File: config.mk
export PLATFORM = ihp-sg13g2
export DESIGN_NAME = dbg_step_ctrl
export DESIGN_NICKNAME = d
export VERILOG_FILES = /design/src/rtl/dbg_pkg.sv /design/src/rtl/dbg_report_ser.sv /design/src/rtl/dbg_step_ctrl.sv
export SDC_FILE = /design/constraint.sdc
export NUM_CORES = 1
export LEC_CHECK = 0
export BUFFER_PORTS_ARGS = -buffer_cell sg13g2_buf_2
export CAP_MARGIN = 20
export CORE_MARGIN = 20
export CORE_UTILIZATION = 50
export DETAILED_ROUTE_END_ITERATION = 10
export PLACE_DENSITY = 0.71
export SYNTH_ARGS = -nofsm -noshare
export SYNTH_HDL_FRONTEND = slang
export SYNTH_SLANG_ARGS = --single-unit
export TNS_END_PERCENT = 50
File: constraint.sdc
create_clock -name clk -period 2.3 [get_ports clk]
set_input_delay 0 -clock clk [delete_from_list [all_inputs] [get_ports clk]]
set_output_delay 0 -clock clk [all_outputs]
set_load 0.01 [all_outputs]
File: src/rtl/dbg_pkg.sv
// Shared definitions for the debug step controller: command bytes, FSM
// state encoding and the report snapshot layout.
package dbg_pkg;

    localparam logic [7:0] CMD_RUN    = 8'h43;
    localparam logic [7:0] CMD_STEP   = 8'h53;
    localparam logic [7:0] CMD_REPORT = 8'h52;
    localparam logic [7:0] CMD_BREAK  = 8'h42;

    localparam int unsigned REPORT_BYTES = 8;
    localparam int unsigned BYTE_W       = 8;
    localparam int unsigned FIELD_W      = 32;

    typedef enum logic [1:0] {
        IDLE = 2'd0,
        RUN  = 2'd1,
        STEP = 2'd2,
        SEND = 2'd3
    } state_t;

    // Report payload, transmitted MSB-first: PC then cycle count.
    typedef struct packed {
        logic [FIELD_W-1:0] pc;
        logic [FIELD_W-1:0] cycles;
    } report_t;

endpackage

File: src/rtl/dbg_report_ser.sv
// Report serializer: loads a snapshot and shifts it out one byte at a time
// over the tx valid/ready handshake. done_c marks acceptance of the last byte.
module dbg_report_ser
    import dbg_pkg::*;
(
    input  logic        clk,
    input  logic        rst,
    input  logic        load,
    input  report_t     snap,
    input  logic        tx_ready,
    output logic [7:0]  tx_data,
    output logic        tx_valid,
    output logic        done_c
);

    localparam int unsigned SNAP_W = $bits(report_t);
    localparam int unsigned IDX_W  = $clog2(REPORT_BYTES);

    logic [SNAP_W-1:0] shreg;
    logic [IDX_W-1:0]  idx;

    assign done_c = tx_valid && tx_ready && (idx == IDX_W'(REPORT_BYTES - 1));

    // Byte shifter; tx_data only changes on load or on an accepted byte.
    always_ff @(posedge clk) begin
        if (rst) begin
            shreg    <= '0;
            idx      <= '0;
            tx_valid <= 1'b0;
            tx_data  <= '0;
        end else if (load) begin
            tx_data  <= snap[SNAP_W-1 -: BYTE_W];
            shreg    <= {snap[SNAP_W-BYTE_W-1:0], BYTE_W'(0)};
            idx      <= '0;
            tx_valid <= 1'b1;
        end else if (tx_valid && tx_ready) begin
            idx <= idx + IDX_W'(1);
            if (done_c) begin
                tx_valid <= 1'b0;
            end else begin
                tx_data <= shreg[SNAP_W-1 -: BYTE_W];
                shreg   <= shreg << BYTE_W;
            end
        end
    end

endmodule

File: src/rtl/dbg_step_ctrl.sv
// Debug step controller: runs or single-steps the pipeline via db_we under
// UART commands and reports PC plus executed-cycle count when it stops.
// Optional watchdog on continuous runs: define DBG_TIMEOUT_EN.
module dbg_step_ctrl
    import dbg_pkg::*;
#(
    parameter int unsigned PC_W      = 32,
    parameter int unsigned CYCLE_W   = 32,
    parameter logic [31:0] RUN_LIMIT = 32'd1000000
) (
    input  logic            clk,
    input  logic            rst,
    input  logic [7:0]      cmd_data,
    input  logic            cmd_valid,
    output logic            cmd_ready,
    input  logic            halt_in,
    input  logic [PC_W-1:0] pc_in,
    output logic            db_we,
    output logic [7:0]      tx_data,
    output logic            tx_valid,
    input  logic            tx_ready,
    output logic            halted,
    output logic            bad_cmd
`ifdef DBG_TIMEOUT_EN
    ,
    output logic            run_timeout
`endif
);

    state_t               state, state_nxt;
    logic                 cmd_acc_c;
    logic                 bad_c;
    logic                 halt_set_c;
    logic                 load_c;
    logic                 entry_q;
    logic                 ser_done_c;
    logic [CYCLE_W-1:0]   cycle_cnt;
    report_t              snap_c;

`ifdef DBG_TIMEOUT_EN
    logic                 to_c;
    logic [31:0]          run_cnt;
`else
    logic                 unused_run_limit;
    assign unused_run_limit = ^RUN_LIMIT;
`endif

    assign cmd_acc_c = cmd_valid && cmd_ready;
    assign snap_c    = '{pc: FIELD_W'(pc_in), cycles: FIELD_W'(cycle_cnt)};

    // Next-state and per-cycle control decode.
    always_comb begin
        state_nxt  = state;
        bad_c      = 1'b0;
        halt_set_c = 1'b0;
        load_c     = 1'b0;
`ifdef DBG_TIMEOUT_EN
        to_c       = 1'b0;
`endif
        case (state)
            IDLE: begin
                if (cmd_acc_c) begin
                    case (cmd_data)
                        CMD_RUN:    if (halted) bad_c = 1'b1; else state_nxt = RUN;
                        CMD_STEP:   if (halted) bad_c = 1'b1; else state_nxt = STEP;
                        CMD_REPORT: state_nxt = SEND;
                        default:    bad_c = 1'b1;
                    endcase
                end
            end
            RUN: begin
                if (halt_in) begin
                    halt_set_c = 1'b1;
                    state_nxt  = SEND;
                end else if (cmd_acc_c && cmd_data == CMD_BREAK) begin
                    state_nxt = SEND;
`ifdef DBG_TIMEOUT_EN
                end else if (run_cnt == RUN_LIMIT - 32'd1) begin
                    to_c      = 1'b1;
                    state_nxt = SEND;
`endif
                end
            end
            STEP: begin
                halt_set_c = halt_in;
                state_nxt  = SEND;
            end
            SEND: begin
                load_c = entry_q;
                if (ser_done_c) state_nxt = IDLE;
            end
            default: state_nxt = IDLE;
        endcase
    end

    // State, registered outputs and cycle accounting.
    always_ff @(posedge clk) begin
        if (rst) begin
            state     <= IDLE;
            entry_q   <= 1'b0;
            db_we     <= 1'b0;
            cmd_ready <= 1'b0;
            bad_cmd   <= 1'b0;
            halted    <= 1'b0;
            cycle_cnt <= '0;
        end else begin
            state     <= state_nxt;
            entry_q   <= (state_nxt == SEND) && (state != SEND);
            db_we     <= (state_nxt == RUN) || (state_nxt == STEP);
            cmd_ready <= (state_nxt == IDLE) || (state_nxt == RUN);
            bad_cmd   <= bad_c;
            halted    <= halted | halt_set_c;
            if (state == RUN || state == STEP) cycle_cnt <= cycle_cnt + CYCLE_W'(1);
        end
    end

`ifdef DBG_TIMEOUT_EN
    // Run-segment watchdog counter and timeout pulse.
    always_ff @(posedge clk) begin
        if (rst) begin
            run_cnt     <= '0;
            run_timeout <= 1'b0;
        end else begin
            run_timeout <= to_c;
            if (state != RUN && state_nxt == RUN) run_cnt <= '0;
            else if (state == RUN)                run_cnt <= run_cnt + 32'd1;
        end
    end
`endif

    dbg_report_ser u_ser (
        .clk      (clk),
        .rst      (rst),
        .load     (load_c),
        .snap     (snap_c),
        .tx_ready (tx_ready),
        .tx_data  (tx_data),
        .tx_valid (tx_valid),
        .done_c   (ser_done_c)
    );

endmodule

==> run_results.csv, run 1 <==
group,metric,value,unit
synth,yosys_warnings,1,
routing,metal4WireLength,246,um
timing,period_share,0.738,
cells_and_area,final_common_cell,"nor2_1",
floorplanning,fp.coreArea,0.0191,mm2
power,leakage,0.490,uW
cells_and_area,layout_common_cells,"nor2_1 (157), dfrbpq_1 (107), tiehi (107), nor3_1 (60), buf_2 (57)",
cells_and_area,antenna_cells,0,
routing,metal3_length,7.05,mm
timing,finalSetupViolations,0,
floorplanning,dieArea,0.0329,mm2
critical_path,criticalPathCategory,"reg2reg",
timing,slew_headroom,0.840,
min_path,hold_path_end,"u_ser.shreg[45]",
routing,post_drt_wl_per_cell,21.3,um
synth,syn-cell-area,0.00998,mm2
job,maxCapViolCount,0,
global_route,grt_pass1_vias,4569,
place,place_congestion,0.553,
timing,hold_viol_final,0,
floorplanning,die_h,181,um
routing,drt_iter0_drc,181,
power,p_per_area,339,mW/mm2
cells_and_area,design_area,0.0124,mm2
clock_tree,clk_pin_slew,0.03,ns
place,portBuffers,57,
clock_tree,clockBufferDepth,2,
timing,clock.fmax,0.589,GHz
routing,wl_metal2,9.53,mm
clock_tree,clkLatencyLatePin,0.29,ns
critical_path,rr_worst_depth,5,
critical_path,worst_setup_path_end_kind,"register",
synth,seq_area_frac_synth,0.525,
timing,drv_slew,0,
critical_path,cp_slowest_cell,"nor4_2",
cells_and_area,drive_above_1_share,0.0987,
min_path,worstHoldStart,"pc_in[5]",
routing,drcViolationCount,0,
critical_path,ff2ff_setup_slack,0.60,ns
global_route,grt_usage,0.0702,
global_route,grt_pass1_wl,27.6,mm
synth,ys_types,30,
clock_tree,cts_tree,"built",
timing,rsz0062_at_grt,"false",
place,dp_hpwl,12.9,mm
synth,synthCells,575,
global_route,grt_max_degree,17,
critical_path,r2r-end,"cycle_cnt[30]",
routing,first_pass_iters,4,
clock_tree,clock_sinks,107,
timing,worst_pin_slew,0.402,ns
place,dpl-instance-area,0.0112,mm2
global_route,antenna_found_initial,0,
routing,vias_per_cell,5.46,
timing,post-route-min-period,1.70,ns
clock_tree,cts_root_buf,"buf_8",
timing,fanout_violations,1,
cells_and_area,layout.nets,832,
routing,ant_nets,0,
cells_and_area,fill_cells,956,
floorplanning,placementRows,36,
critical_path,r2r_start,"cycle_cnt[1]",
floorplanning,initial_core_util,0.521,
critical_path,crit_path_max_fanout,8,
clock_tree,ctsResizeCount,0,
critical_path,required,2.47,ns
cells_and_area,area_delta_synth_final,24.0,%
clock_tree,cts.htree.levels,4,
synth,synth-seq-cells,107,
routing,wl,16.8,mm
critical_path,cp-start-kind,"register",
power,ir_worst_vdd,7.51,mV
min_path,holdPathStages,4,
outcome,violations,"fanout limit",
critical_path,cpPeakStageDelay,0.40,ns
global_route,overflow,0,
synth,avgSynthCellArea,17.4,um2
critical_path,cp.arrival,1.86,ns
clock_tree,cts_buffers,17,
floorplanning,die_w,181,um
floorplanning,io_pins,58,
clock_tree,postCtsSetupRepairBufs,0,
routing,vias,4316,
cells_and_area,register_area,0.00524,mm2
critical_path,path_cells,"nand4_1 -> nor4_2 -> nand3_1 -> or3_1 -> a21oi_1",
min_path,hp-class,"in2reg",
floorplanning,n_tap_cell,0,
outcome,status,"finished, violations left",
cells_and_area,multi_input_area,0.00428,mm2
timing,skew,0.00342,ns
timing,finalSetupTns,0,ns
[how the worst max path moves through the flow]
stage / startpoint / to / slack (ns) / depth (start not counted)
after global routing: cycle_cnt[0] / cycle_cnt[20] / 0.43 / 5
after CTS: cycle_cnt[1] / cycle_cnt[30] / 0.63 / 5
final: cycle_cnt[1] / cycle_cnt[30] / 0.60 / 5
after detailed placement: cycle_cnt[1] / cycle_cnt[30] / 0.64 / 5
after global placement: cycle_cnt[0] / cycle_cnt[20] / 0.71 / 5
after floorplan: cycle_cnt[0] / cycle_cnt[29] / 1.03 / 7
[report_power, final]
part | switching, uW | internal [uW] | total [uW]
combinational | 56.9 | 49.7 | 107
sequential | 1.38 | 2520 | 2520
clock | 520 | 1050 | 1570
total | 578 | 3620 | 4200
[worst max-delay path, delay by kind of cell, from the launching register on]
family | cells | cell delay, ns
AO/OA/AOI/OAI | 1 | 0.07
flip-flops | 1 | 0.23
AND/OR/NAND/NOR | 4 | 1.26
[cell families (layout without fill, tap and decap cells)]
kind of cell / Yosys count / count (layout) / synth area share
AO/OA/AOI/OAI: 37 / 37 / 0.0363
XOR/XNOR: 30 / 30 / 0.0436
buffers and inverters: 48 / 157 / 0.0449
flip-flops: 107 / 107 / 0.525
multiplexers: 54 / 54 / 0.0982
other: 1 / 107 / 0.000727
AND/OR/NAND/NOR: 298 / 298 / 0.251
[synthesized netlist by cell type, drive strengths merged]
cell type | instances | area, um2
a21oi | 12 | 109
a221oi | 2 | 29.0
a22oi | 9 | 97.6
and2 | 11 | 99.8
and3 | 3 | 38.1
and4 | 6 | 90.7
buf | 42 | 406
dfrbpq | 107 | 5240
dlygate4sd1 | 1 | 14.5
inv | 5 | 27.2
mux2 | 54 | 980
nand2 | 20 | 145
nand2b | 1 | 9.07
nand3 | 11 | 99.8
nand3b | 1 | 12.7
nand4 | 18 | 196
nor2 | 157 | 1140
nor2b | 3 | 27.2
nor3 | 61 | 561
nor4 | 1 | 21.8
o21ai | 14 | 127
or3 | 5 | 63.5
tiehi | 1 | 7.26
xnor2 | 7 | 102
xor2 | 23 | 334
[per-layer routing]
layer | share of wire | track usage | vias to the layer above
Metal2 | 0.57 | 0.182 | 1907
Metal5 | 0 | 0 | -
Metal1 | - | - | 2357
Metal3 | 0.42 | 0.107 | 52
Metal4 | 0.015 | 0.000545 | 0
[what timing repair did]
action	4_1_cts	5_1_grt
hold buffers	25	0
setup endpoints to repair	0	0
endpoints found under the hold margin	23	0
[final cells by class]
type / instances / share of cell area
multi-input cells: 419 / 0.346
inverters: 5 / 0.00220
clock inverters: 5 / 0.00220
tie cells: 107 / 0.0627
repair buffers: 130 / 0.103
flip-flops and latches: 107 / 0.423
clock buffers: 17 / 0.0605
[state kept, by name (all words and copies together), names as in the netlist, 2 cells and up]
name           cells
cycle_cnt         32
state              2
u_ser.idx          3
u_ser.shreg       56
u_ser.tx_data      8
[through the flow]
stage	setup WS (ns)	instances	hold slack, ns	total power (uW)	util
floorplan	1.03	681	0.116	2590	-
global placement	0.708	743	0.148	2620	0.585
detailed placement	0.636	743	0.152	2630	0.585
CTS	0.630	790	0.000331	4220	0.647
global route	0.435	790	0.00616	4290	0.647
finish	0.603	790	0.0122	4200	0.647
Power figures use the tool's default switching activity.
==> run 2: changes to the inputs <==
==> constraint.sdc (replaced) <==
create_clock -name clk -period 1.8 [get_ports clk]
set_input_delay 0 -clock clk [delete_from_list [all_inputs] [get_ports clk]]
set_output_delay 0 -clock clk [all_outputs]
set_load 0.01 [all_outputs]
==> run 2 against run 1 <==
  * Cell count rose by 1.1%
  * The flow still finishes with violations (fanout limit)
  * Sequential power rose by 28%
  * Register-to-register slack got worse by 0.38 ns
  * Largest cell class unchanged
  * Wire length rose by 3.1%
  * Design area rose by 1.2%
==> run_results.csv, run 2 (synthesis gave the netlist of run 1 again) <==
group,metric,value,unit
outcome,status,"finished, violations left",
outcome,violations,"fanout limit",
critical_path,cp_num_buf_inv,3,
critical_path,r2r-end,"u_ser.shreg[46]",
critical_path,worst_setup_path_end_kind,"register",
clock_tree,postCtsSetupRepairBufs,0,
critical_path,rr_worst_depth,8,
cells_and_area,largest_register,"u_ser.shreg",
global_route,antenna_found_initial,0,
clock_tree,clock_sinks,107,
cells_and_area,largest_reg_flops,56,
routing,wl,17.3,mm
floorplanning,fp.coreArea,0.0191,mm2
min_path,holdPathStages,4,
critical_path,cp-start-kind,"register",
power,p_total,5370,uW
timing,fanout_violations,1,
critical_path,path_cells,"nand3_1 -> nand2b_1 -> and2_1 -> buf_2 -> buf_1 -> nor2_1 -> nor3_1 -> dlygate4sd3_1",
timing,finalSetupViolations,0,
place,dpl-instance-area,0.0112,mm2
timing,slew_headroom,0.877,
cells_and_area,area_delta_synth_final,25.5,%
job,maxCapViolCount,0,
clock_tree,cts_tree,"built",
routing,drcViolationCount,0,
floorplanning,die_h,181,um
clock_tree,cts.htree.levels,4,
cells_and_area,final_common_cell,"nor2_1",
clock_tree,cts_root_buf,"buf_8",
clock_tree,cts_buffers,17,
floorplanning,placementRows,36,
cells_and_area,fin_cells,799,
min_path,hold_path_end,"u_ser.shreg[55]",
floorplanning,n_tap_cell,0,
critical_path,cp.arrival,1.77,ns
place,dpl.cell_count,744,
critical_path,r2r_start,"u_ser.idx[0]",
critical_path,cp_slowest_cell,"dlygate4sd3_1",
timing,finalSetupTns,0,ns
floorplanning,io_pins,58,
critical_path,criticalPathCategory,"reg2reg",
timing,clock.fmax,0.633,GHz
global_route,grt_max_degree,17,
floorplanning,dieArea,0.0329,mm2
routing,ant_nets,0,
min_path,hp-class,"in2reg",
cells_and_area,layout_common_cells,"nor2_1 (157), dfrbpq_1 (107), tiehi (107), nor3_1 (60), buf_2 (60)",
critical_path,cpPeakStageDelay,0.38,ns
routing,drt_iter0_drc,220,
timing,worst_pin_slew,0.308,ns
global_route,grt_pass1_wl,28.6,mm
place,dp_hpwl,13.2,mm
cells_and_area,design_area,0.0125,mm2
floorplanning,initial_core_util,0.521,
critical_path,ff2ff_setup_slack,0.22,ns
critical_path,critPathTopFamily,"buffers and inverters",
cells_and_area,drive_above_1_share,0.101,
timing,period_share,0.877,
global_route,grt_pass1_vias,4638,
clock_tree,clk_pin_slew,0.03,ns
power,ir_worst_vdd,18.3,mV
power,p_per_area,429,mW/mm2
critical_path,required,1.99,ns
routing,vias_per_cell,5.51,
global_route,grt_usage,0.0735,
timing,skew,0.0150,ns
routing,first_pass_iters,4,
clock_tree,clkLatencyLatePin,0.30,ns
global_route,overflow,0,
timing,drv_slew,0,
routing,vias,4406,
cells_and_area,layout.nets,841,
critical_path,crit_path_max_fanout,8,
timing,rsz0062_at_grt,"false",
routing,post_drt_wl_per_cell,21.7,um
place,portBuffers,57,
cells_and_area,fill_cells,918,
cells_and_area,reg_top3,"u_ser.shreg x56, cycle_cnt x32, u_ser.tx_data x8",
timing,post-route-min-period,1.58,ns
cells_and_area,register_area,0.00524,mm2
power,leakage,0.491,uW
cells_and_area,multi_input_area,0.00428,mm2
critical_path,cp.depth,8,
clock_tree,clockBufferDepth,2,
place,place_congestion,0.552,
floorplanning,die_w,181,um
cells_and_area,antenna_cells,0,
min_path,worstHoldStart,"pc_in[15]",
timing,hold_viol_final,0,
[run 2: worst reg2reg max path, stage by stage, from the launching register on]
cell and delay (ns):
dfrbpq_1 0.21, nand3_1 0.13, nand2b_1 0.09, and2_1 0.19
buf_2 0.17, buf_1 0.15, nor2_1 0.06, nor3_1 0.08
dlygate4sd3_1 0.38
[run 2: power by group]
part           internal, uW  switching [uW]
combinational          72.8            75.2
clock                  1340             659
sequential             3220            1.84
total                  4630             736
[run 2: metal layers]
| metal | up-vias | share of wire | global-route usage | wire length (um) |
|---|---|---|---|---|
| Metal5 | - | 0 | 0 | 0 |
| Metal4 | 0 | 0.021 | 0.000136 | 356 |
| Metal3 | 79 | 0.42 | 0.109 | 7280 |
| Metal2 | 1945 | 0.56 | 0.194 | 9710 |
| Metal1 | 2382 | - | - | - |
[run 2: area by class of cell]
cell class | instances | area share
Sequential cell | 107 | 0.419
Timing Repair Buffer | 139 | 0.113
Multi-Input combinational cell | 419 | 0.342
Clock inverter | 5 | 0.00217
Clock buffer | 17 | 0.0598
Inverter | 5 | 0.00217
Tie cell | 107 | 0.0620
[run 2: stage by stage]
stage	worst slack, ns	hold WS, ns	util
5_1_grt	0.0675	0.000989	0.654
3_5_place_dp	0.311	0.193	0.585
6_report	0.221	0.0114	0.654
3_3_place_gp	0.378	0.184	0.585
2_1_floorplan	0.531	0.116	-
4_1_cts	0.134	0.000160	0.650
[run 2: worst max path at each step]
stage	startpoint	end
2_1_floorplan	cycle_cnt[0]	cycle_cnt[29]
3_3_place_gp	cycle_cnt[1]	cycle_cnt[20]
3_5_place_dp	cycle_cnt[1]	cycle_cnt[31]
4_1_cts	u_ser.idx[0]	u_ser.shreg[46]
5_1_grt	u_ser.idx[0]	u_ser.shreg[46]
6_report	u_ser.idx[0]	u_ser.shreg[46]
[run 2: repair_timing]
action | CTS | global route
hold buffers | 28 | 5
endpoints found under the hold margin | 27 | 5
setup endpoints to repair | 0 | 1
resized for setup | 0 | 1
==> run 3: changes to the inputs <==
--- a/config.mk
+++ b/config.mk
@@ -5,12 +5,13 @@
 export SDC_FILE = /design/constraint.sdc
 export NUM_CORES = 1
 export LEC_CHECK = 0
+export ABC_AREA = 1
 export BUFFER_PORTS_ARGS = -buffer_cell sg13g2_buf_2
 export CAP_MARGIN = 20
 export CORE_MARGIN = 20
 export CORE_UTILIZATION = 50
 export DETAILED_ROUTE_END_ITERATION = 10
-export PLACE_DENSITY = 0.71
+export PLACE_DENSITY = 0.73
 export SYNTH_ARGS = -nofsm -noshare
 export SYNTH_HDL_FRONTEND = slang
 export SYNTH_SLANG_ARGS = --single-unit
==> run 3 against run 2 <==
  * The run still ends with fanout limit unresolved
  * Sequential power increased by 4%
  * Register-to-register slack got worse by 0.09 ns
  * Clock power about the same
  * Total power increased by 6.0%
  * Critical path type unchanged
==> run_results.csv, run 3 <==
group,metric,value,unit
critical_path,required,1.97,ns
floorplanning,dieArea,0.0321,mm2
clock_tree,clk_pin_slew,0.03,ns
synth,yosys-top-cells-count,"dfrbpq_1 (107), o21ai_1 (86), inv_1 (80)",
routing,vias,4657,
global_route,grt_usage,0.0753,
critical_path,rr_worst_depth,13,
outcome,status,"finished, violations left",
clock_tree,clockBufferDepth,2,
cells_and_area,largest_reg_flops,56,
synth,yosysMostFrequentCell,"dfrbpq_1",
cells_and_area,final_common_cell,"tiehi",
place,dp_hpwl,13.8,mm
cells_and_area,antenna_cells,0,
timing,skew,0.00350,ns
synth,synth.largest_area_cell,"dfrbpq_1",
routing,first_pass_iters,4,
floorplanning,die_w,179,um
critical_path,r2r_start,"cycle_cnt[0]",
outcome,violations,"fanout limit",
critical_path,worst_setup_path_end_kind,"register",
global_route,grt_max_degree,17,
synth,seq_area_frac_synth,0.540,
cells_and_area,layout.nets,921,
routing,drt_iter0_drc,154,
cells_and_area,register_area,0.00524,mm2
cells_and_area,reg_top3,"u_ser.shreg x56, cycle_cnt x32, u_ser.tx_data x8",
cells_and_area,drive_above_1_share,0.101,
critical_path,ff2ff_setup_slack,0.13,ns
timing,post-route-min-period,1.67,ns
clock_tree,clkLatencyLatePin,0.29,ns
cells_and_area,fill_cells,972,
critical_path,cp_slowest_cell,"dfrbpq_1",
cells_and_area,multi_input_area,0.00374,mm2
critical_path,cp_num_buf_inv,1,
min_path,worstHoldStart,"tx_ready",
synth,synth_top_area_share,0.540,
timing,drv_slew,0,
routing,metal4WireLength,219,um
timing,fanout_violations,1,
critical_path,cp.arrival,1.85,ns
synth,yosys_warnings,1,
power,power.share.clock,0.352,
timing,finalSetupViolations,0,
floorplanning,n_tap_cell,0,
power,leakage,0.477,uW
synth,ys_types,25,
place,place_congestion,0.462,
clock_tree,cts_buffers,17,
cells_and_area,area_delta_synth_final,25.9,%
cells_and_area,post-route-util,0.647,
synth,synth-seq-cells,107,
floorplanning,initial_core_util,0.514,
power,switching_share,0.155,
cells_and_area,layout_common_cells,"tiehi (107), dfrbpq_1 (106), o21ai_1 (86), inv_1 (85), nand2_1 (79)",
floorplanning,io_pins,58,
synth,yosys-top-cells-area,"dfrbpq_1 (54%), o21ai_1 (8.0%), a21oi_1 (7.2%)",
clock_tree,cts.htree.levels,4,
global_route,overflow,0,
min_path,hold_path_end,"u_ser.idx[0]",
critical_path,crit_path_max_fanout,4,
timing,hold_viol_final,0,
critical_path,path_cells,"nand2_1 -> nor2b_2 -> nand3_1 -> nor3_2 -> nand4_1 -> buf_4 -> nor3_2 -> nand4_1 -> nor2_2 -> nand3_1 -> nand2_2 -> nand2_2 -> nor2b_2",
routing,metal3_length,7.25,mm
floorplanning,die_h,179,um
min_path,holdPathStages,5,
critical_path,cp-start-kind,"register",
routing,vias_per_cell,5.30,
critical_path,r2r-end,"cycle_cnt[28]",
place,portBuffers,57,
cells_and_area,largest_register,"u_ser.shreg",
routing,wl_metal2,10.1,mm
critical_path,critPathTopFamily,"simple AND/OR/NAND/NOR gates",
timing,clock.fmax,0.598,GHz
routing,drcViolationCount,0,
power,p_comb_frac,0.059,
synth,avgSynthCellArea,14.9,um2
power,seqPwrFrac,0.589,
power,ir_worst_vdd,8.25,mV
clock_tree,cts_tree,"built",
power,p_per_area,466,mW/mm2
routing,post_drt_wl_per_cell,19.9,um
synth,syn-cell-area,0.00970,mm2
clock_tree,clock_sinks,107,
timing,period_share,0.929,
timing,slew_headroom,0.915,
global_route,antenna_found_initial,0,
power,p_sw,883,uW
floorplanning,fp.coreArea,0.0189,mm2
global_route,grt_pass1_vias,4740,
min_path,hp-class,"in2reg",
critical_path,criticalPathCategory,"reg2reg",
timing,worst_pin_slew,0.212,ns
routing,ant_nets,0,
clock_tree,cts_root_buf,"buf_8",
synth,synthCells,651,
critical_path,cpPeakStageDelay,0.21,ns
job,maxCapViolCount,0,
routing,wl,17.5,mm
power,p_total,5690,uW
global_route,grt_pass1_wl,28.3,mm
floorplanning,placementRows,36,
synth,ys.flop_type,"dfrbpq_1",
power,p_int,4810,uW
-- run 3: area by class of cell --
class | instances | share of cell area
Clock inverter | 5 | 0.00223
Timing Repair Buffer | 137 | 0.102
Multi-Input combinational cell | 426 | 0.306
Tie cell | 107 | 0.0636
Clock buffer | 17 | 0.0613
Sequential cell | 107 | 0.429
Inverter | 80 | 0.0357
-- run 3: per-stage QoR --
stage                     hold slack (ns)  std cells  setup slack, ns  cell area, um2  setup TNS [ns]
after CTS                          0.0100        874           0.0542           12200               0
after global routing               0.0331        879         -0.00191           12200        -0.00191
after floorplan                     0.110        757            0.182           10500               0
after detailed placement            0.200        837           0.0601           11100               0
after global placement              0.196        837            0.126           11100               0
final                             0.00852        879            0.128           12200               0
-- run 3: worst max-delay path by stage --
stage                 startpoint       endpoint  slack, ns  depth (start not counted)
detailed placement  cycle_cnt[0]  cycle_cnt[28]       0.06                         12
CTS                 cycle_cnt[0]  cycle_cnt[28]       0.05                         12
finish              cycle_cnt[0]  cycle_cnt[28]       0.13                         13
global placement        state[1]  cycle_cnt[28]       0.13                         11
global route        cycle_cnt[0]  cycle_cnt[28]     -0.002                         13
floorplan               state[1]  cycle_cnt[28]       0.18                         12
-- run 3: cell families (layout without fill, tap and decap cells) --
| group | after synthesis | after routing | synth area share |
|---|---|---|---|
| DFF | 107 | 107 | 0.540 |
| other | 1 | 107 | 0.000748 |
| and+or+nand+nor | 248 | 248 | 0.212 |
| muxes | 2 | 2 | 0.00374 |
| buffers and inverters | 117 | 239 | 0.0743 |
| xor gates and xnor gates | 2 | 2 | 0.00299 |
| AOI/OAI and AO/OA | 174 | 174 | 0.166 |
-- run 3: worst min-delay path, delay by kind of cell --
family	cells	cell delay, ns
buf+inv	2	0.11
simple gates	3	0.16
-- run 3: power groups by stage --
stage	Clock [uW]	Combinational, uW	Sequential [uW]
final	2000	338	3350
after global routing	2120	381	3350
after CTS	2040	328	3350
after detailed placement	0	300	3380
after global placement	0	296	3370
after floorplan	0	212	3370
-- run 3: timing repair --
item / 4_1_cts / 5_1_grt
hold buffers: 15 / 0
setup buffers: 0 / 5
endpoints found under the setup margin: 0 / 9
resized for setup: 0 / 3
hold endpoints to repair: 18 / 0
-- run 3: metal layers --
metal	global-route usage	vias to the layer above	share of wire
Metal1	-	2557	-
Metal2	0.198	2037	0.57
Metal3	0.113	61	0.41
Metal4	0	2	0.012
Metal5	0	-	0.00023
